Note: the PDK is modified. The flow below ran on ASAP7 with modified .lib files, in which the cells' delays, pin capacitances and power were randomly rescaled. The results are therefore not those of the original ASAP7. The other PDK files (.lef, .gds, wire RC) are unchanged.

--- src/rtl/l15_refill_pkg.sv ---
// Shared types for the L1.5 refill path: collector FSM states and beat-counter sizing.
package l15_refill_pkg;

  typedef enum logic [2:0] {
    IDLE,
    COLLECT,
    DROP,
    DROP_THEN_OUT,
    OUTPUT
  } refill_coll_state_e;

  // A single-beat line would still need a 1-bit counter to stay legal.
  function automatic int unsigned BEAT_CNT_W(input int unsigned line_beats);
    return (line_beats > 1) ? $clog2(line_beats) : 1;
  endfunction

endpackage

--- src/rtl/refill_resp_collector.sv ---
// Assembles multi-beat L2 refill responses into L1.5 lines, checks the first-beat ID
// against the refill tracker, and pops the tracker entry when the line is written.
module refill_resp_collector
  import l15_refill_pkg::*;
#(
  parameter int unsigned ID_WIDTH   = 14,
  parameter int unsigned DATA_WIDTH = 64,
  parameter int unsigned LINE_BEATS = 4
) (
  input  logic                             clk,
  input  logic                             rst_n,
  input  logic                             resp_valid_i,
  output logic                             resp_ready_o,
  input  logic [ID_WIDTH-1:0]              resp_id_i,
  input  logic [DATA_WIDTH-1:0]            resp_data_i,
  input  logic                             resp_last_i,
  input  logic                             resp_err_i,
  output logic                             check_req_o,
  output logic [ID_WIDTH-1:0]              check_id_o,
  input  logic                             check_is_valid_i,
  output logic                             pop_o,
  output logic [ID_WIDTH-1:0]              pop_id_o,
  input  logic                             pop_error_i,
  output logic                             line_valid_o,
  input  logic                             line_ready_i,
  output logic [ID_WIDTH-1:0]              line_id_o,
  output logic [LINE_BEATS*DATA_WIDTH-1:0] line_data_o,
  output logic                             line_err_o,
  output logic                             unknown_id_o,
  output logic                             pop_fail_o
);

  localparam int unsigned     CNT_W     = BEAT_CNT_W(LINE_BEATS);
  localparam logic [CNT_W-1:0] LAST_SLOT = CNT_W'(LINE_BEATS - 1);

  refill_coll_state_e state_q, state_d;

  logic [CNT_W-1:0]                           cnt_q;
  logic [LINE_BEATS-1:0][DATA_WIDTH-1:0]      line_q;
  logic [ID_WIDTH-1:0]                        id_q;
  logic                                       err_q;
  logic                                       unknown_q;
  logic                                       pop_fail_q;
  logic                                       beat_acc;
  logic                                       cnt_at_last;

  // Ready depends only on state, so no path from line_ready_i or the tracker reaches it.
  assign resp_ready_o = (state_q != OUTPUT);
  assign beat_acc     = resp_valid_i & resp_ready_o;
  assign cnt_at_last  = (cnt_q == LAST_SLOT);

  assign check_id_o   = resp_id_i;
  assign line_valid_o = (state_q == OUTPUT);
  assign line_id_o    = id_q;
  assign line_data_o  = line_q;
  assign line_err_o   = err_q;
  assign pop_o        = line_valid_o & line_ready_i;
  assign pop_id_o     = id_q;
  assign unknown_id_o = unknown_q;
  assign pop_fail_o   = pop_fail_q;

  always_ff @(posedge clk or negedge rst_n) begin
    if (!rst_n) begin
      state_q <= IDLE;
    end else begin
      state_q <= state_d;
    end
  end

  always_comb begin
    state_d     = state_q;
    check_req_o = 1'b0;
    case (state_q)
      IDLE: begin
        check_req_o = resp_valid_i;
        if (beat_acc) begin
          if (check_is_valid_i) begin
            state_d = resp_last_i ? OUTPUT : COLLECT;
          end else begin
            state_d = resp_last_i ? IDLE : DROP;
          end
        end
      end
      COLLECT: begin
        if (beat_acc) begin
          if (cnt_at_last) begin
            state_d = resp_last_i ? OUTPUT : DROP_THEN_OUT;
          end else if (resp_last_i) begin
            state_d = OUTPUT;
          end
        end
      end
      DROP: begin
        if (beat_acc && resp_last_i) begin
          state_d = IDLE;
        end
      end
      DROP_THEN_OUT: begin
        if (beat_acc && resp_last_i) begin
          state_d = OUTPUT;
        end
      end
      OUTPUT: begin
        if (line_ready_i) begin
          state_d = IDLE;
        end
      end
      default: state_d = IDLE;
    endcase
  end

  // Line buffer, ID and error accumulation. The buffer is cleared on handoff so short
  // bursts leave zeros in the slots they never reached.
  always_ff @(posedge clk or negedge rst_n) begin
    if (!rst_n) begin
      cnt_q  <= '0;
      line_q <= '0;
      id_q   <= '0;
      err_q  <= 1'b0;
    end else begin
      case (state_q)
        IDLE: begin
          if (beat_acc && check_is_valid_i) begin
            line_q[0] <= resp_data_i;
            id_q      <= resp_id_i;
            err_q     <= resp_err_i | resp_last_i;
            cnt_q     <= resp_last_i ? '0 : CNT_W'(1);
          end
        end
        COLLECT: begin
          if (beat_acc) begin
            line_q[cnt_q] <= resp_data_i;
            err_q <= err_q | resp_err_i
                   | (resp_last_i & ~cnt_at_last)
                   | (~resp_last_i & cnt_at_last);
            cnt_q <= resp_last_i ? '0 : cnt_q + CNT_W'(1);
            if (resp_last_i) begin
              for (int k = 0; k < int'(LINE_BEATS); k++) begin
                if (k > int'(cnt_q)) begin
                  line_q[k] <= '0;
                end
              end
            end
          end
        end
        OUTPUT: begin
          if (line_ready_i) begin
            line_q <= '0;
            id_q   <= '0;
            err_q  <= 1'b0;
            cnt_q  <= '0;
          end
        end
        default: ;
      endcase
    end
  end

  always_ff @(posedge clk or negedge rst_n) begin
    if (!rst_n) begin
      unknown_q  <= 1'b0;
      pop_fail_q <= 1'b0;
    end else begin
      unknown_q  <= (state_q == IDLE) & beat_acc & ~check_is_valid_i;
      pop_fail_q <= pop_o & pop_error_i;
    end
  end

endmodule

--- config.mk ---
export PLATFORM = asap7
export DESIGN_NAME = refill_resp_collector
export DESIGN_NICKNAME = d
export VERILOG_FILES = /design/src/rtl/l15_refill_pkg.sv /design/src/rtl/refill_resp_collector.sv
export SDC_FILE = /design/constraint.sdc
export NUM_CORES = 1
export LEC_CHECK = 0
export ABC_AREA = 1
export BC_NLDM_LIB_FILES = /design/modified/asap7sc7p5t_AO_RVT_FF_nldm_211120.lib /design/modified/asap7sc7p5t_INVBUF_RVT_FF_nldm_220122.lib /design/modified/asap7sc7p5t_OA_RVT_FF_nldm_211120.lib /design/modified/asap7sc7p5t_SIMPLE_RVT_FF_nldm_211120.lib /design/modified/asap7sc7p5t_SEQ_RVT_FF_nldm_220123.lib
export BUFFER_PORTS_ARGS = -buffer_cell BUFx2_ASAP7_75t_R
export CAP_MARGIN = 20
export CELL_PAD_IN_SITES_DETAIL_PLACEMENT = 0
export CELL_PAD_IN_SITES_GLOBAL_PLACEMENT = 1
export CORE_MARGIN = 1
export CORE_UTILIZATION = 45
export CORNER = BC
export CTS_CLUSTER_SIZE = 16
export DETAILED_ROUTE_END_ITERATION = 12
export GPL_ROUTABILITY_DRIVEN = 0
export PLACE_DENSITY = 0.79
export SLEW_MARGIN = 10
export SYNTH_ARGS = -nofsm -noshare
export SYNTH_HDL_FRONTEND = slang
export SYNTH_SLANG_ARGS = --single-unit
export TNS_END_PERCENT = 20
--- constraint.sdc ---
# times in ps, capacitances in fF
create_clock -name clk -period 285 [get_ports clk]
set_input_delay 42.75 -clock clk [delete_from_list [all_inputs] [get_ports clk]]
set_output_delay 42.75 -clock clk [all_outputs]
set_load 2 [all_outputs]
--- asap7_excerpts/config.mk ---
# Some lines of asap7/config.mk
# A value set with ?= is a default, which the design's own settings replace.
export DONT_USE_CELLS          = *x1p*_ASAP7* *xp*_ASAP7*
export DONT_USE_CELLS          += SDF* ICG*
export IO_PLACER_H             ?= M4
export IO_PLACER_V             ?= M5
export MIN_ROUTING_LAYER       ?= M2
export MIN_CLK_ROUTING_LAYER   ?= M4
export MAX_ROUTING_LAYER       ?= M7
--- asap7_excerpts/tech.lef ---
# Some lines of asap7/lef/asap7_tech_1x_201209.lef
LAYER M1
  TYPE ROUTING ;
  DIRECTION VERTICAL ;
  PITCH 0.036 ;
  WIDTH 0.018 ;
END M1
LAYER M2
  TYPE ROUTING ;
  DIRECTION HORIZONTAL ;
  WIDTH 0.018 ;
  PITCH 0.045 0.036 ;
END M2
LAYER M3
  TYPE ROUTING ;
  DIRECTION VERTICAL ;
  PITCH 0.036 ;
  WIDTH 0.018 ;
END M3
LAYER M4
  TYPE ROUTING ;
  DIRECTION HORIZONTAL ;
  PITCH 0.048 ;
  WIDTH 0.024 ;
END M4
LAYER M5
  TYPE ROUTING ;
  DIRECTION VERTICAL ;
  PITCH 0.048 ;
  WIDTH 0.024 ;
END M5
LAYER M6
  TYPE ROUTING ;
  DIRECTION HORIZONTAL ;
  PITCH 0.064 ;
  WIDTH 0.032 ;
END M6
LAYER M7
  TYPE ROUTING ;
  DIRECTION VERTICAL ;
  PITCH 0.064 ;
  WIDTH 0.032 ;
  TYPE ROUTING ;
  DIRECTION VERTICAL ;
END M7
# Some lines of asap7/lef/asap7sc7p5t_28_R_1x_220121a.lef
SITE asap7sc7p5t
  CLASS CORE ;
  SIZE 0.054 BY 0.270 ;
END asap7sc7p5t
--- asap7_excerpts/setRC.tcl ---
# Some lines of asap7/setRC.tcl
# kohm/um and fF/um, for estimates until the routed wires are extracted.
set_layer_rc -layer M2 -resistance 4.62311E-02 -capacitance 1.84542E-01
set_layer_rc -layer M3 -resistance 3.63251E-02 -capacitance 1.53955E-01
set_layer_rc -layer M4 -resistance 2.03083E-02 -capacitance 1.89434E-01
set_layer_rc -layer M5 -resistance 1.93005E-02 -capacitance 1.71593E-01
set_layer_rc -layer M6 -resistance 1.18619E-02 -capacitance 1.76146E-01
set_layer_rc -layer M7 -resistance 1.25311E-02 -capacitance 1.47030E-01
set_wire_rc -signal -resistance 3.23151E-02 -capacitance 1.73323E-01
set_wire_rc -clock -resistance 5.13971E-02 -capacitance 1.44549E-01
--- asap7_excerpts/modified/cells.lib ---
/* Modified .lib (not the original ASAP7 values) */
/* Excerpt of the modified library that the flow read. It holds, for a selection of cell families,
   the type with the most instances after synthesis of run 1. Some cells of the worst setup path
   after layout of run 1 are included. Delay tables are given for some arcs of that path, cut to the
   rows and columns near its slews and loads. The other tables are samples, cut to their first index
   points. All files have the units and conditions of the first. Other cells, attributes and tables
   are omitted. */
/* /design/modified/asap7sc7p5t_AO_RVT_FF_nldm_211120.lib (modified) */
library (asap7sc7p5t_AO_RVT_FF_nldm_211120) {
  delay_model : table_lookup;
  capacitive_load_unit (1,ff);
  leakage_power_unit : "1pW";
  time_unit : "1ps";
  voltage_unit : "1V";
  input_threshold_pct_fall : 50;
  input_threshold_pct_rise : 50;
  nom_voltage : 0.77;
  output_threshold_pct_fall : 50;
  output_threshold_pct_rise : 50;
  slew_lower_threshold_pct_fall : 10;
  slew_lower_threshold_pct_rise : 10;
  slew_upper_threshold_pct_fall : 90;
  slew_upper_threshold_pct_rise : 90;
  lu_table_template (delay_template_7x7_x1) {
    variable_1 : input_net_transition;
    variable_2 : total_output_net_capacitance;
  }
  cell (AOI21x1_ASAP7_75t_R) {
    area : 0.11664;
    leakage_power () {
      value : 33.9329;
    }
    pin (Y) {
      direction : output;
      function : "(!A1 * !B) + (!A2 * !B)";
      timing () {
        related_pin : "A1";
        timing_sense : negative_unate;
        timing_type : combinational;
        cell_rise (delay_template_7x7_x1) {
          index_1 ("5, 10");
          index_2 ("0.36, 0.72, 1.44");
          values ( \
            "6.68432, 7.84489, 10.0562", \
            "7.73735, 9.02756, 11.2772" \
          );
        }
      }
    }
    pin (A1) {
      direction : input;
      capacitance : 1.05382;
    }
    pin (A2) {
      direction : input;
      capacitance : 0.926304;
    }
    pin (B) {
      direction : input;
      capacitance : 1.05538;
    }
  }
}
/* /design/modified/asap7sc7p5t_INVBUF_RVT_FF_nldm_220122.lib (modified) */
library (asap7sc7p5t_INVBUF_RVT_FF_nldm_211120) {
  lu_table_template (delay_template_7x7_x1) {
    variable_1 : input_net_transition;
    variable_2 : total_output_net_capacitance;
  }
  cell (BUFx10_ASAP7_75t_R) {
    area : 0.20412;
    pin (Y) {
      direction : output;
      function : "A";
      timing () {
        related_pin : "A";
        timing_sense : positive_unate;
        timing_type : combinational;
        cell_rise (delay_template_7x7_x1) {
          index_1 ("5, 10, 20, 40");
          index_2 ("23.04, 46.08, 92.16");
          values ( \
            "22.6019, 29.946, 44.0203", \
            "24.2294, 31.5752, 45.6519", \
            "27.4644, 34.7821, 48.8584", \
            "32.5148, 39.9161, 54.0102" \
          );
        }
      }
    }
    pin (A) {
      direction : input;
      capacitance : 1.29534;
    }
  }
  cell (BUFx2_ASAP7_75t_R) {
    area : 0.0729;
    leakage_power () {
      value : 36.531;
    }
    pin (Y) {
      direction : output;
      function : "A";
    }
    pin (A) {
      direction : input;
      capacitance : 0.559731;
    }
  }
  cell (BUFx6f_ASAP7_75t_R) {
    area : 0.1458;
    pin (Y) {
      direction : output;
      function : "A";
      timing () {
        related_pin : "A";
        timing_sense : positive_unate;
        timing_type : combinational;
        cell_rise (delay_template_7x7_x1) {
          index_1 ("20, 40, 80");
          index_2 ("2.88, 5.76");
          values ( \
            "16.3607, 18.1901", \
            "20.0771, 21.9577", \
            "24.8967, 26.8889" \
          );
        }
      }
    }
    pin (A) {
      direction : input;
      capacitance : 1.29317;
    }
  }
  cell (INVx1_ASAP7_75t_R) {
    area : 0.04374;
    leakage_power () {
      value : 16.3081;
    }
    pin (Y) {
      direction : output;
      function : "!A";
      timing () {
        related_pin : "A";
        timing_sense : negative_unate;
        timing_type : combinational;
        cell_rise (delay_template_7x7_x1) {
          index_1 ("5, 10, 20");
          index_2 ("0.72, 1.44");
          values ( \
            "7.72209, 10.6583", \
            "9.9196, 13.1586", \
            "13.0295, 17.3319" \
          );
        }
      }
    }
    pin (A) {
      direction : input;
      capacitance : 0.717902;
    }
  }
}
/* /design/modified/asap7sc7p5t_OA_RVT_FF_nldm_211120.lib (modified) */
library (asap7sc7p5t_OA_RVT_FF_nldm_211120) {
  lu_table_template (delay_template_7x7_x1) {
    variable_1 : input_net_transition;
    variable_2 : total_output_net_capacitance;
  }
  power_lut_template (power_template_7x7_x1) {
    variable_1 : input_transition_time;
    variable_2 : total_output_net_capacitance;
  }
  cell (OAI21x1_ASAP7_75t_R) {
    area : 0.11664;
    leakage_power () {
      value : 37.5456;
    }
    pin (Y) {
      direction : output;
      function : "(!A1 * !A2) + (!B)";
      timing () {
        related_pin : "A1";
        timing_sense : negative_unate;
        timing_type : combinational;
        cell_rise (delay_template_7x7_x1) {
          index_1 ("5, 10, 20");
          index_2 ("0.72, 1.44");
          values ( \
            "7.31914, 9.15844", \
            "8.76434, 10.5748", \
            "11.1762, 13.4155" \
          );
        }
      }
      internal_power () {
        related_pin : "B";
        when : "(!A1 * A2)";
        rise_power (power_template_7x7_x1) {
          index_1 ("5, 10, 20");
          index_2 ("0.72, 1.44, 2.88");
          values ( \
            "0.340732, 0.34732, 0.356483", \
            "0.332838, 0.336814, 0.345214", \
            "0.332932, 0.33595, 0.339093" \
          );
        }
      }
    }
    pin (A1) {
      direction : input;
      capacitance : 1.01615;
    }
    pin (A2) {
      direction : input;
      capacitance : 0.884714;
    }
    pin (B) {
      direction : input;
      capacitance : 1.13069;
    }
  }
}
/* /design/modified/asap7sc7p5t_SIMPLE_RVT_FF_nldm_211120.lib (modified) */
library (asap7sc7p5t_SIMPLE_RVT_FF_nldm_250407) {
  lu_table_template (delay_template_7x7) {
    variable_1 : input_net_transition;
    variable_2 : total_output_net_capacitance;
  }
  power_lut_template (power_template_7x7) {
    variable_1 : input_transition_time;
    variable_2 : total_output_net_capacitance;
  }
  cell (AND3x1_ASAP7_75t_R) {
    area : 0.08748;
    cell_leakage_power : 37.3997;
    leakage_power () {
      value : 37.3997;
    }
    pin (Y) {
      direction : output;
      function : "(A * B * C)";
      timing () {
        related_pin : "A";
        timing_sense : positive_unate;
        timing_type : combinational;
        cell_rise (delay_template_7x7) {
          index_1 ("5, 10");
          index_2 ("0.72, 1.44");
          values ( \
            "22.4482, 26.0966", \
            "24.2378, 27.8659" \
          );
        }
      }
    }
    pin (A) {
      direction : input;
      capacitance : 0.692521;
    }
    pin (B) {
      direction : input;
      capacitance : 0.649194;
    }
    pin (C) {
      direction : input;
      capacitance : 0.684142;
    }
  }
  cell (NAND2x1_ASAP7_75t_R) {
    area : 0.08748;
    cell_leakage_power : 51.116;
    leakage_power () {
      value : 51.116;
    }
    pin (Y) {
      direction : output;
      function : "(!A) + (!B)";
    }
    pin (A) {
      direction : input;
      capacitance : 0.852394;
    }
    pin (B) {
      direction : input;
      capacitance : 0.853634;
    }
  }
  cell (NAND2x2_ASAP7_75t_R) {
    area : 0.1458;
    pin (Y) {
      direction : output;
      function : "(!A) + (!B)";
      timing () {
        related_pin : "A";
        timing_sense : negative_unate;
        timing_type : combinational;
        cell_rise (delay_template_7x7) {
          index_1 ("20, 40");
          index_2 ("1.44, 2.88");
          values ( \
            "18.2155, 21.8358", \
            "24.4023, 29.0583" \
          );
        }
      }
    }
    pin (A) {
      direction : input;
      capacitance : 1.65828;
    }
    pin (B) {
      direction : input;
      capacitance : 1.75519;
    }
  }
  cell (NOR2x1_ASAP7_75t_R) {
    area : 0.08748;
    cell_leakage_power : 21.1015;
    leakage_power () {
      value : 21.1015;
    }
    pin (Y) {
      direction : output;
      function : "(!A * !B)";
      timing () {
        related_pin : "A";
        timing_sense : negative_unate;
        timing_type : combinational;
        cell_rise (delay_template_7x7) {
          index_1 ("5, 10, 20");
          index_2 ("0.72, 1.44");
          values ( \
            "8.3746, 10.7062", \
            "9.87886, 12.2849", \
            "11.8168, 14.6855" \
          );
        }
      }
      internal_power () {
        related_pin : "B";
        rise_power (power_template_7x7) {
          index_1 ("5, 10, 20");
          index_2 ("0.72, 1.44");
          values ( \
            "0.332183, 0.33986", \
            "0.323648, 0.330014", \
            "0.322139, 0.32537" \
          );
        }
      }
    }
    pin (A) {
      direction : input;
      capacitance : 1.07855;
    }
    pin (B) {
      direction : input;
      capacitance : 1.09315;
    }
  }
  cell (OR2x2_ASAP7_75t_R) {
    area : 0.08748;
    cell_leakage_power : 49.1275;
    leakage_power () {
      value : 49.1275;
    }
    pin (Y) {
      direction : output;
      function : "(A) + (B)";
    }
    pin (A) {
      direction : input;
      capacitance : 0.488001;
    }
    pin (B) {
      direction : input;
      capacitance : 0.486236;
    }
  }
  cell (OR2x6_ASAP7_75t_R) {
    area : 0.17496;
    pin (Y) {
      direction : output;
      function : "(A) + (B)";
      timing () {
        related_pin : "B";
        timing_sense : positive_unate;
        timing_type : combinational;
        cell_rise (delay_template_7x7) {
          index_1 ("10, 20, 40");
          index_2 ("2.88, 5.76, 11.52");
          values ( \
            "16.812, 18.6802, 21.8255", \
            "19.8813, 21.7394, 24.8733", \
            "24.6429, 26.5579, 29.7227" \
          );
        }
      }
    }
    pin (A) {
      direction : input;
      capacitance : 0.946016;
    }
    pin (B) {
      direction : input;
      capacitance : 0.941978;
    }
  }
  cell (TIEHIx1_ASAP7_75t_R) {
    area : 0.04374;
    cell_leakage_power : 0.622689;
    leakage_power () {
      value : 0.622689;
    }
    pin (H) {
      direction : output;
      function : "1";
    }
  }
}
/* /design/modified/asap7sc7p5t_SEQ_RVT_FF_nldm_220123.lib (modified) */
library (asap7sc7p5t_SEQ_RVT_FF_nldm_220123) {
  lu_table_template (delay_template_7x7) {
    variable_1 : input_net_transition;
    variable_2 : total_output_net_capacitance;
  }
  power_lut_template (passive_power_template_7x1) {
    variable_1 : input_transition_time;
  }
  cell (DFFASRHQNx1_ASAP7_75t_R) {
    area : 0.37908;
    leakage_power () {
      value : 139.19;
    }
    pin (QN) {
      direction : output;
      function : "IQN";
      timing () {
        related_pin : "CLK";
        timing_sense : non_unate;
        timing_type : rising_edge;
        cell_fall (delay_template_7x7) {
          index_1 ("5, 10, 20");
          index_2 ("2.88, 5.76");
          values ( \
            "45.8215, 55.2621", \
            "47.3286, 56.7664", \
            "50.0771, 59.5154" \
          );
        }
      }
    }
    pin (CLK) {
      direction : input;
      capacitance : 0.402522;
      internal_power () {
        when : "(!D * !RESETN * !SETN * !QN)";
        rise_power (passive_power_template_7x1) {
          index_1 ("5, 10, 20");
          values ( \
            "0.244185, 0.240652, 0.23723" \
          );
        }
      }
    }
    pin (D) {
      direction : input;
      capacitance : 0.498743;
    }
    pin (RESETN) {
      direction : input;
      capacitance : 0.642327;
    }
    pin (SETN) {
      direction : input;
      capacitance : 0.931568;
    }
    ff (IQN,IQNN) {
      clear : "!SETN";
      clocked_on : "CLK";
      next_state : "!D";
      preset : "!RESETN";
    }
  }
}
The following results are with the modified .lib, not the original.
-- Yosys cells after proc, flatten, opt, wreduce, memory -nomap -nowiden
Cells that the tools add are included.
- logic and storage cells: 92
- bits of input ports: 86
- output and inout bits: 305
- flip-flop bits (word level): 278
- reductions and logical operators: 11
- order comparisons: 5
- bitwise logic cells: 14
- muxes and demuxes: 38
- equality and inequality tests: 13
- $add $sub $neg: 1
- operator list (cell ; count):
    2-to-1 mux 256 bit ; 2
    case mux 192 bit (2 select lines) ; 1
    2-to-1 mux 64 bit ; 5
    bitwise mux 256 bit ; 1
    2-to-1 mux 192 bit ; 1
    case mux 64 bit (3 select lines) ; 1
    demux 64 bit (select 2 bit) ; 1
    2-to-1 mux 3 bit ; 10
    2-to-1 mux 14 bit ; 2
    case mux 14 bit (2 select lines) ; 1
    case mux 3 bit (5 select lines) ; 1
    2-to-1 mux 2 bit ; 5
    inequality test 2 bit, second input constant ; 5
    bitwise AND 1 bit ; 7
    == test 3 x 2 -> 1 bit, second input constant ; 2
    inequality test 3 bit, second input constant ; 2
    case mux 2 bit (3 select lines) ; 1
    AND reduction 3 bit ; 2
    AND reduction 6 bit ; 1
    2-to-1 mux 1 bit ; 5
    greater-than comparator 2 bit, first input constant ; 2
    bitwise OR 1 bit ; 4
    AND reduction 4 bit ; 1
    nonzero test 2 bit ; 2
    other kinds (13) ; 17

-- Depth between registers and ports, before layout
Gate-level depths: netlist of run 1.
- word-level depth: 9
- mapped depth: 9
- mapped depth without buffers: 6

-- Worst setup path after synthesis of run 1
No wires, ideal clock.
- path type: register to register
- start point: register state_q[1]
- end point: register line_q (netlist bit line_data_o[109])
- clock period less this slack: 217.1 ps
- buffers on the path: 3
- library setup time: 14.7 ps
- setup slack: 67.9 ps
- required time: 270.3 ps
- stages on the path, launching flop included: 9
- arrival time: 202.4 ps
- path through: DFFASRHQNx1 > NAND2x2 > OR2x2 > BUFx3 > OA21x2 > BUFx6f > BUFx2 > OAI21x1 > OAI21x1
- word-level cells in the longest chain between the ends: 4
- elaborated cells between the ends (all ways): 9
- classes of those cells: 5 x eq/ne; 1 x mux; 1 x bitwise; 2 x reduce/logical
- ends and longest elaborated chain (item ; line ; text):
    start, declared ; refill_resp_collector.sv:36 ; refill_coll_state_e state_q, state_d;
    start signal, assigned ; refill_resp_collector.sv:66 ; state_q <= state_d;
    inequality test 3 bit ; refill_resp_collector.sv:48 ; assign resp_ready_o = (state_q != OUTPUT);
    bitwise AND 1 bit ; refill_resp_collector.sv:49 ; assign beat_acc = resp_valid_i & resp_ready_o;
    inequality test 2 bit (no line) ; - ;
    AND reduction 3 bit (no line) ; - ;
    end signal, assigned by index ; refill_resp_collector.sv:132 ; line_q[cnt_q] <= resp_data_i;
    end, declared ; refill_resp_collector.sv:39 ; logic [LINE_BEATS-1:0][DATA_WIDTH-1:0] line_q;
Parallel ways exist; a longest one is shown, timed or not.
A chain may end at the register's enable or synchronous reset.

-- Worst setup path after layout of run 1
- start point: register state_q[0]
- end point: output resp_ready_o
- word-level cells in the longest chain between the ends: 1
- ends and longest elaborated chain (item ; line ; text):
    inequality test 3 bit ; refill_resp_collector.sv:48 ;
    end, declared ; refill_resp_collector.sv:13 ; output logic resp_ready_o,
Every way passes these cells.

-- The excerpt's cells in the synthesized netlist of run 1
- cells by type (library cell ; count ; area (um^2)):
    OAI21x1 ; 785 ; 91.562
    NOR2x1 ; 464 ; 40.591
    INVx1 ; 362 ; 15.834
    DFFASRHQNx1 ; 278 ; 105.384
    BUFx2 ; 146 ; 10.643
    BUFx6f ; 19 ; 2.770
    NAND2x1 ; 6 ; 0.525
    NAND2x2 ; 5 ; 0.729
    AOI21x1 ; 4 ; 0.467
    OR2x2 ; 3 ; 0.262
    AND3x1 ; 2 ; 0.175
    TIEHIx1 ; 1 ; 0.044
    other types (12) ; 209 ; 21.535
    all cells ; 2284 ; 290.521

-- Worst setup path after layout of run 1, arc by arc
Loads are pin plus wire capacitance. Wire resistance can move a delay away from a plain table lookup.
- path type: register to output
- launch clock arrival: 69.0 ps
- arc by arc (library cell ; pins ; edges ; input wire delay (ps) ; input slew (ps) ; fanout ; load capacitance (fF) ; cell delay (ps)):
    DFFASRHQNx1 ; CLK to QN ; rise to fall ; 0.0 ; 11.2 ; 3 ; 4.26 ; 51.9
    NAND2x2 ; A to Y ; fall to rise ; 0.5 ; 34.7 ; 2 ; 1.94 ; 24.2
    OR2x6 ; B to Y ; rise to rise ; 0.2 ; 25.3 ; 6 ; 6.27 ; 23.0
    BUFx10 ; A to Y ; rise to rise ; 1.1 ; 11.9 ; 27 ; 38.92 ; 20.5
    BUFx6f ; A to Y ; rise to rise ; 18.5 ; 66.2 ; 1 ; 2.27 ; 22.8
- arrival time: 231.9 ps
- required time: 242.2 ps
- setup slack: 10.4 ps

The following results are with the modified .lib, not the original.
==> impl_metrics.ini, run 1 <==
[run_status]
outcome = completed

[floorplanning]
ios = 391
die_y_um = 27.41
die_area_um2 = 751.2
die_x_um = 27.41
start_util = 0.4559
fp-row-count = 93
fp.coreArea_um2 = 637.3

[synthesis]
synthTopCellsByCount = OAI21x1 (785), NOR2x1 (464), INVx1 (362)
ys_ff_latch = 278
seq_area_frac_synth = 0.3627
syn_area_um2 = 290.5
async_reset_ff_frac = 1.000
synthFlopType = DFFASRHQNx1
synth_top_cell_by_area = DFFASRHQNx1
avgSynthCellArea_um2 = 0.1272
synth_top_cell_area_share = 0.3627
synth.area.top_cells = DFFASRHQNx1 (36%), OAI21x1 (32%), NOR2x1 (14%), INVx1 (5.5%), OA21x2 (4.6%)
synth.most_common_cell = OAI21x1
ys_types = 24
synth.yosys.warnings = 1
synthCells = 2284

[cts]
clkLatencyLatePin_ps = 72
htreeDepth = 1
tritoncts_num_sinks = 278
max-clock-path-buffers = 3
cts_tree = built
cts_made_buffers = 21
clk_pin_slew_ps = 11
clockRootBuffer = BUFx8

[power_and_ir_drop]
p_seq_frac = 0.197
p_int_mw = 3.150
p_switching_mw = 4.474
leakage_nw = 82.68
combPwrFrac = 0.678
vdd_ir_drop_max_mv = 7.118
clkPwrFrac = 0.124
p_total_mw = 7.624
power_density_mw_per_mm2 = 22260
swShare = 0.5868

[timing]
rsz0062_at_grt = false
fin_skew_ps = 6.570
slew_headroom = 0.4353
timing.final.max_slew_violations = 0
finalCriticalPeriod_ps = 274.6
fin_crit_sh = 0.9636
setup_violations = 0
setup_ws_ps = 10.38
worst_pin_slew_ps = 180.7
hold_violations = 0
timing.fmax_ghz = 3.641

[route]
drc = 0
wirelength_um = 8180
wire_per_inst_um = 2.605
drtAntennaViolNets = 0
drtIter0Drc = 452
drtPass1Iterations = 4
vias = 23300
viasPerCell = 7.421

[layout]
area_growth_pct = 17.90
layout-drive-gt1-share = 0.2453
seq_area_um2 = 105.4
nets = 2994
final_area_um2 = 342.5
antenna_cells = 0
fillerInstances = 3444
multi_input_area_um2 = 151.4
finish.utilization = 0.5375

[flow_run]
cap_viol_max_count = 0

[worst_setup_path]
crit_arrival_ps = 232
crit_required_ps = 242
path_max_fanout = 27
crit_type = reg -> out
ff2ff_setup_slack_ps = 14
worstReg2RegStart = state_q[2]$_DFFE_PN0P_
slowest_delay_ps = 52
r2r-end = line_data_o[164]$_DFFE_PN0P_
critPathLaunchType = flip-flop
path_cells = NAND2x2 -> OR2x6 -> BUFx10 -> BUFx6f
slowest_stage = DFFASRHQNx1
crit_path_end_kind = primary output
r2r_cells = 8

[place]
dp.final_hpwl_um = 5847
place_area_um2 = 332.7
port_buffers = 390
dp_slack_ps = 27.53

[grt]
grt_remaining_overflow = 0
grt_usage = 0.1284
grt_pass1_wl_um = 12410
grt_pass1_vias = 21320
grt_max_degree = 66

[worst_hold_path]
holdCritStartpoint = line_ready_i
hold_path_class = in -> reg
hold_depth = 4
min_to = state_q[0]$_DFFE_PN0P_
[worst max path at each step]
stage                                 startpoint                           end  slack (ps)  cells past startpoint
after floorplan           state_q[1]$_DFFE_PN0P_  line_data_o[109]$_DFFE_PN0P_          68                      8
after global placement      cnt_q[0]$_DFFE_PN0P_        state_q[1]$_DFFE_PN0P_          31                      5
after detailed placement    cnt_q[0]$_DFFE_PN0P_        state_q[1]$_DFFE_PN0P_          28                      5
after CTS                 state_q[1]$_DFFE_PN0P_                   check_req_o          -1                      5
after global routing      state_q[0]$_DFFE_PN0P_                         pop_o         0.7                      5
final                     state_q[0]$_DFFE_PN0P_                  resp_ready_o          10                      4
[metal layers]
metal / wire, um / track usage / vias to the layer above
M4: 839 / 0.02974 / 265
M5: 276 / 0.02728 / 0
M6: 0 / 0 / 0
M2: 2961 / 0.2988 / 13190
M7: 0 / 0 / -
M1: - / - / 8198
M3: 4103 / 0.2694 / 1648
[area by class of cell]
type,count,share of cell area
Timing Repair Buffer,536,0.1283
Clock buffer,21,0.01839
Tap cell,233,0.01984
Clock inverter,1,0.0003405
Tie cell,278,0.03550
Multi-Input combinational cell,1424,0.4421
Sequential cell,278,0.3077
Inverter,369,0.04784
[power by group through the flow]
stage	combinational (mW)	clock [mW]	sequential (mW)
2_1_floorplan	4.08	0	1.50
3_3_place_gp	5.08	0	1.52
3_5_place_dp	5.13	0	1.53
4_1_cts	5.16	0.956	1.51
5_1_grt	5.42	0.996	1.53
6_report	5.17	0.949	1.51
[worst max-delay path, delay by kind of cell (launching register included)]
family        cells  cell delay, ps
simple gates      2              47
flops             1              52
buf+inv           2              43
[state kept, by name, indices dropped and copies added, names as in the netlist]
| name | count |
|---|---|
| line_data_o | 256 |
| line_id_o | 14 |
| state_q | 3 |
| cnt_q | 2 |
| line_err_o | 1 |
| pop_fail_o | 1 |
| unknown_id_o | 1 |
[kinds of logic after synthesis]
| logic type | Yosys count | share of synthesized area |
|---|---|---|
| other cells | 1 | 0.0001506 |
| compound gates | 939 | 0.3722 |
| simple gates | 485 | 0.1477 |
| buf+inv | 581 | 0.1172 |
| flops | 278 | 0.3627 |
[repair_timing]
item                                    CTS  global route
endpoints found under the hold margin    57             0
setup buffers                             3             2
endpoints found under the setup margin    3             2
gates resized for setup                   5             6
hold buffers                             36             0
pin swaps                                 2             2
[stage by stage]
stage | setup TNS [ps] | hold slack [ps] | std cells
2_1_floorplan | 0 | 26.18 | 2561
3_3_place_gp | 0 | 35.22 | 3077
3_5_place_dp | 0 | 35.79 | 3077
4_1_cts | -1.126 | 3.102 | 3138
5_1_grt | 0 | 2.837 | 3140
6_report | 0 | 6.023 | 3140
[placed cells by master, fill, tap and decap left out, types with 3 or more instances in the layout]
cell         instances
BUFx8                3
OAI22x1             16
BUFx6f              47
BUFx2              424
OAI21x1            785
BUFx3               62
AOI21x1              4
TIEHIx1            278
INVx2                4
NAND2x1              5
DFFASRHQNx1        278
NOR2x2               5
NOR2x1             460
OA21x2             130
NAND2x2              6
INVx1              361
BUFx16f             18
No activity file was read; power rests on OpenSTA's default activity.
==> run 2, diff against run 1 <==
--- a/config.mk
+++ b/config.mk
@@ -5,14 +5,13 @@
 export SDC_FILE = /design/constraint.sdc
 export NUM_CORES = 1
 export LEC_CHECK = 0
-export ABC_AREA = 1
 export BC_NLDM_LIB_FILES = /design/modified/asap7sc7p5t_AO_RVT_FF_nldm_211120.lib /design/modified/asap7sc7p5t_INVBUF_RVT_FF_nldm_220122.lib /design/modified/asap7sc7p5t_OA_RVT_FF_nldm_211120.lib /design/modified/asap7sc7p5t_SIMPLE_RVT_FF_nldm_211120.lib /design/modified/asap7sc7p5t_SEQ_RVT_FF_nldm_220123.lib
 export BUFFER_PORTS_ARGS = -buffer_cell BUFx2_ASAP7_75t_R
 export CAP_MARGIN = 20
 export CELL_PAD_IN_SITES_DETAIL_PLACEMENT = 0
 export CELL_PAD_IN_SITES_GLOBAL_PLACEMENT = 1
 export CORE_MARGIN = 1
-export CORE_UTILIZATION = 45
+export CORE_UTILIZATION = 43
 export CORNER = BC
 export CTS_CLUSTER_SIZE = 16
 export DETAILED_ROUTE_END_ITERATION = 12
The following results are with the modified .lib, not the original.
==> run 2 against run 1 <==
Against the previous run:
- core utilization is 4.1 points higher
- final cell count shrank 35%
- sequential power rose by 15%
- synthesized cell count decreased by 53%
- register-to-register slack got worse by 10 ps
- final area down 31%
- critical path type is now reg -> reg
- critical endpoint is now line_data_o[92]$_DFFE_PN0P_
- count of clock-buffer cells in the layout is 16 higher
- synthesized area shrank 39%
- wire length decreased by 42%
- first-iteration DRC count decreased by 46%
- worst setup slack lost 6.2 ps
==> impl_metrics.ini, run 2 <==
[run_status]
outcome = completed

[timing]
hold_violations = 0
setup_violations = 0
slew_headroom = 0.3623
timing.fmax_ghz = 3.561
finalSetupTns_ps = 0
fin_crit_sh = 0.9853
timing.final.max_slew_violations = 0
rsz0062_at_grt = false
fin_skew_ps = 6.176
worst_pin_slew_ps = 204.1
finalCriticalPeriod_ps = 280.8

[floorplanning]
fp.coreArea_um2 = 411.2
die_area_um2 = 500.6
die_x_um = 22.37
die_y_um = 22.37
ios = 391
start_util = 0.4341
fp-row-count = 75

[cts]
tritoncts_num_sinks = 278
clockRootBuffer = BUFx4
max-clock-path-buffers = 3
cts_tree = built
cts_made_buffers = 30
htreeDepth = 1
clkLatencyLatePin_ps = 82
clk_pin_slew_ps = 12

[synthesis]
synth.most_common_cell = INVx1
ys_ff_latch = 278
synthFlopType = DFFASRHQNx1
ys_types = 30
async_reset_ff_frac = 1.000
avgSynthCellArea_um2 = 0.1668
synth.yosys.warnings = 1
synth_top_cell_by_area = DFFASRHQNx1
synth_top_cell_area_share = 0.5904
synth.area.top_cells = DFFASRHQNx1 (59%), AO22x2 (15%), AOI21x1 (8.6%), INVx1 (6.9%), BUFx2 (3.2%)
syn_area_um2 = 178.5
synthCells = 1070
synthTopCellsByCount = INVx1 (282), DFFASRHQNx1 (278), AO22x2 (180)
seq_area_frac_synth = 0.5904

[worst_hold_path]
holdCritStartpoint = resp_data_i[55]
hold_path_class = in -> reg

[flow_run]
cap_viol_max_count = 0

[route]
drtIter0Drc = 243
drtAntennaViolNets = 0
vias = 13650
wire_per_inst_um = 2.333
drtPass1Iterations = 4
wl_m3_um = 2283
viasPerCell = 6.671
wirelength_m2_um = 1693
wirelength_um = 4774
wl_m4_um = 595
drc = 0

[grt]
grt_usage = 0.1135
grt_remaining_overflow = 0
grt_pass1_vias = 12610
grt_pass1_wl_um = 7243
grt_max_degree = 65

[layout]
nets = 1961
largest_reg_flops = 256
seq_area_um2 = 105.4
mostFrequentLayoutCells = BUFx2 (581), INVx1 (294), DFFASRHQNx1 (278), TIEHIx1 (278), AO22x2 (180)
multi_input_area_um2 = 50.69
fillerInstances = 2198
layout-drive-gt1-share = 0.4504
final_common_cell = BUFx2
area_growth_pct = 33.19
antenna_cells = 0
finish.utilization = 0.5782

[worst_setup_path]
crit_arrival_ps = 344
critPathLaunchType = flip-flop
slowest_stage = DFFASRHQNx1
worstReg2RegStart = state_q[2]$_DFFE_PN0P_
crit_path_end_kind = flip-flop
path_max_fanout = 40
slowest_delay_ps = 44
cpMostUsedCell = BUFx3
crit_start = state_q[2]$_DFFE_PN0P_
crit_type = reg -> reg
path_cells = BUFx3 -> BUFx3 -> INVx5 -> AND3x4 -> OA21x2 -> AND4x2 -> BUFx6f -> AO22x2
crit_required_ps = 349

[power_and_ir_drop]
power_density_mw_per_mm2 = 20820
leakage_nw = 54.22
vdd_ir_drop_max_mv = 6.499
p_total_mw = 4.950

[place]
port_buffers = 390
dp.final_hpwl_um = 3310
[run 2: cell count changes in the layout (fill, tap and decap cells not counted), sizes merged, moves of 16 or more]
cell / previous run / this run
OAI22: 16 / 0
BUF: 557 / 647
INV: 370 / 299
AOI21: 4 / 131
NOR2: 465 / 4
OA21: 130 / 6
AO22: 0 / 193
OAI21: 785 / 4
[run 2: worst max-delay path: cells and delay by family (launching register included)]
kind | cells | cell delay [ps]
flip-flops | 1 | 44
buffers and inverters | 4 | 72
AO/OA/AOI/OAI | 2 | 52
AND/OR/NAND/NOR | 2 | 70
[run 2: per-stage QoR]
stage	cell area [um^2]	worst slack (ps)	hold WS, ps	std cells
floorplan	190.6	68.37	26.18	1347
global placement	216.8	27.02	38.67	1799
detailed placement	216.8	23.63	38.83	1799
CTS	237.0	1.814	0.2372	2037
global route	237.7	1.002	0.1145	2046
finish	237.7	4.180	4.578	2046
[run 2: power by group]
part           internal, mW  switching, mW  total, mW  leakage [nW]
Sequential             1.48          0.256       1.74          21.9
Clock                 0.376          0.451      0.826          2.19
Combinational         0.871           1.51       2.38          30.2
[run 2: per-layer routing]
layer / GRT usage / share of wire
M2: 0.2609 / 0.35
M3: 0.2273 / 0.48
M4: 0.04198 / 0.12
M5: 0.02880 / 0.042
M6: 0 / 0
M7: 0 / 0
[run 2: final cells by class]
type / instances / share of cell area
inverters: 283 / 0.05237
flip-flops and latches: 278 / 0.4433
well taps: 150 / 0.01840
clock inverters: 16 / 0.003128
multi-input cells: 394 / 0.2132
repair buffers: 610 / 0.1944
clock buffers: 37 / 0.02404
tie cells: 278 / 0.05115
[run 2: repair_timing]
action                                  4_1_cts  5_1_grt
cloned                                        0        0
endpoints found under the setup margin        4        2
hold buffers                                182        5
gates resized for setup                       4        0
endpoints found under the hold margin       339        7
pin swaps                                     0        2
setup buffers                                 3        4
[run 2: logic make-up (layout without fill, tap and decap cells)]
logic type | after synthesis | in the layout | share of synthesized area
AND/OR/NAND/NOR | 31 | 31 | 0.01674
AO/OA/AOI/OAI | 362 | 362 | 0.2655
other | 1 | 278 | 0.0002450
buffers and inverters | 397 | 946 | 0.1262
XOR/XNOR | 1 | 1 | 0.0008985
flip-flops | 278 | 278 | 0.5904
[run 2: worst paths after layout]
| check | to | slack (ps) | depth (start not counted) |
|---|---|---|---|
| hold reg to reg | line_data_o[43]$_DFFE_PN0P_ | 39 | 1 |
| hold / removal | line_data_o[183]$_DFFE_PN0P_ | 5 | 4 |
| setup / recovery | line_data_o[92]$_DFFE_PN0P_ | 4 | 8 |
| max in group asynchronous | line_data_o[17]$_DFFE_PN0P_ | 189 | 4 |
| min in group asynchronous | line_id_o[13]$_DFFE_PN0P_ | 11 | 4 |
| setup reg to reg | line_data_o[92]$_DFFE_PN0P_ | 4 | 8 |
==> run 3, diff against run 2 <==
--- a/config.mk
+++ b/config.mk
@@ -10,13 +10,12 @@
 export CAP_MARGIN = 20
 export CELL_PAD_IN_SITES_DETAIL_PLACEMENT = 0
 export CELL_PAD_IN_SITES_GLOBAL_PLACEMENT = 1
-export CORE_MARGIN = 1
-export CORE_UTILIZATION = 43
+export CORE_UTILIZATION = 40
 export CORNER = BC
 export CTS_CLUSTER_SIZE = 16
 export DETAILED_ROUTE_END_ITERATION = 12
 export GPL_ROUTABILITY_DRIVEN = 0
-export PLACE_DENSITY = 0.79
+export PLACE_DENSITY = 0.74
 export SLEW_MARGIN = 10
 export SYNTH_ARGS = -nofsm -noshare
 export SYNTH_HDL_FRONTEND = slang
The following results are with the modified .lib, not the original.
==> run 3 against run 2 <==
Against the previous run:
- combinational power is 2% higher
- worst setup slack gained 3.5 ps
- die area up 6.8%
- critical endpoint is now line_data_o[148]$_DFFE_PN0P_
- largest cell class unchanged
- largest power group unchanged
- highest routed layer unchanged
==> impl_metrics.ini, run 3 (synthesized netlist as in run 2, its figures left out) <==
[run_status]
outcome = completed

[route]
drtPass1Iterations = 4
wl_m4_um = 612
vias = 13880
drtIter0Drc = 291
wl_m3_um = 2266
drc = 0
drtAntennaViolNets = 0
top_layer = M5
wirelength_m2_um = 1807
wire_per_inst_um = 2.376
wirelength_um = 4907
viasPerCell = 6.723

[grt]
grt_pass1_vias = 12590
grt_max_degree = 54
grt_pass1_wl_um = 7323
grt_remaining_overflow = 0
grt_usage = 0.1082

[place]
port_buffers = 390
place_area_um2 = 217.8
dp_slack_ps = 20.77
dp_cells = 1813
dp.final_hpwl_um = 3454

[power_and_ir_drop]
p_total_mw = 4.986
clkPwrFrac = 0.166
leakage_nw = 54.74
combPwrFrac = 0.485
vdd_ir_drop_max_mv = 7.341
swShare = 0.4464
p_int_mw = 2.760
p_seq_frac = 0.349
p_switching_mw = 2.226
power_density_mw_per_mm2 = 20840

[layout]
nets = 1982
area_growth_pct = 34.02
mostFrequentLayoutCells = BUFx2 (599), INVx1 (286), DFFASRHQNx1 (278), TIEHIx1 (278), AO22x2 (180)
antenna_cells = 0
final_common_cell = BUFx2
finish.utilization = 0.5464
largest_reg_flops = 256
layout-drive-gt1-share = 0.4589
final_cell_count_no_fill = 2065
final_area_um2 = 239.2
fillerInstances = 2301

[worst_setup_path]
path_max_fanout = 24
crit_required_ps = 351
critPathLaunchType = flip-flop
crit_arrival_ps = 344
crit_path_end_kind = flip-flop
crit_type = reg -> reg

[timing]
worst_pin_slew_ps = 176.6
fin_skew_ps = 4.757
hold_violations = 0
fin_crit_sh = 0.9730
setup_violations = 0
slew_headroom = 0.4483
finalCriticalPeriod_ps = 277.3
rsz0062_at_grt = false
timing.fmax_ghz = 3.606
whs_ps = 5.493
finalSetupTns_ps = 0
setup_ws_ps = 7.692
timing.final.max_slew_violations = 0

[floorplanning]
fp.coreArea_um2 = 437.8
ios = 391
start_util = 0.4077
die_area_um2 = 534.7
die_x_um = 23.12
fp-row-count = 77
die_y_um = 23.12

[worst_hold_path]
hold_path_class = in -> reg

[cts]
clk_pin_slew_ps = 12
htreeDepth = 1
cts_made_buffers = 31
cts_tree = built
clockRootBuffer = BUFx4
clkLatencyLatePin_ps = 81
tritoncts_num_sinks = 278
max-clock-path-buffers = 3

[flow_run]
cap_viol_max_count = 0
## run 3: changes by cell type in the layout (fill, tap and decap cells not counted), sizes merged
cell  delta
BUF     +25
INV     -10
## run 3: worst paths after layout
path                                             startpoint                            to  slack (ps)  cells after the start
max in group asynchronous                             rst_n  line_data_o[211]$_DFFE_PN0P_         204                      4
min in group asynchronous                             rst_n      line_id_o[0]$_DFFE_PN0P_          16                      4
worst min-delay path                        resp_data_i[17]  line_data_o[145]$_DFFE_PN0P_           5                      4
worst max-delay path                 state_q[2]$_DFFE_PN0P_  line_data_o[148]$_DFFE_PN0P_           8                      9
worst min register to register  line_data_o[37]$_DFFE_PN0P_   line_data_o[37]$_DFFE_PN0P_          39                      1
worst max register to register       state_q[2]$_DFFE_PN0P_  line_data_o[148]$_DFFE_PN0P_           8                      9
## run 3: power groups by stage
stage / sequential [mW] / combinational (mW) / clock (mW)
3_3_place_gp: 1.77 / 2.30 / 0
5_1_grt: 1.77 / 2.56 / 0.885
2_1_floorplan: 1.73 / 1.58 / 0
6_report: 1.74 / 2.42 / 0.825
3_5_place_dp: 1.77 / 2.31 / 0
4_1_cts: 1.74 / 2.43 / 0.839
## run 3: cell type report
cell class,count,area (um^2),share of cell area
Timing Repair Buffer,630,47.66,0.1992
Inverter,283,12.45,0.05205
Multi-Input combinational cell,394,50.69,0.2119
Tap cell,154,4.491,0.01877
Sequential cell,278,105.4,0.4405
Clock inverter,6,0.3062,0.001280
Tie cell,278,12.16,0.05083
Clock buffer,42,6.080,0.02541
## run 3: critical path, stage by stage, from the launching register on
cell and delay, ps:
DFFASRHQNx1 43, BUFx3 19, BUFx3 20, INVx5 12, AND3x4 30, OA21x2 18
AND4x2 41, BUFx3 33, AO22x2 24, BUFx2 14
## run 3: per-layer routing
| layer | global-route usage | vias to the layer above |
|---|---|---|
| M7 | 0 | - |
| M6 | 0 | 0 |
| M5 | 0.02895 | 0 |
| M4 | 0.04329 | 250 |
| M3 | 0.2119 | 1028 |
| M2 | 0.2496 | 7791 |
| M1 | - | 4813 |
## run 3: timing repair
action	4_1_cts	5_1_grt
cloned	0	0
endpoints found under the hold margin	329	21
setup buffers	3	1
pin swaps	0	1
resized for setup	5	0
endpoints found under the setup margin	4	2
hold buffers	188	12
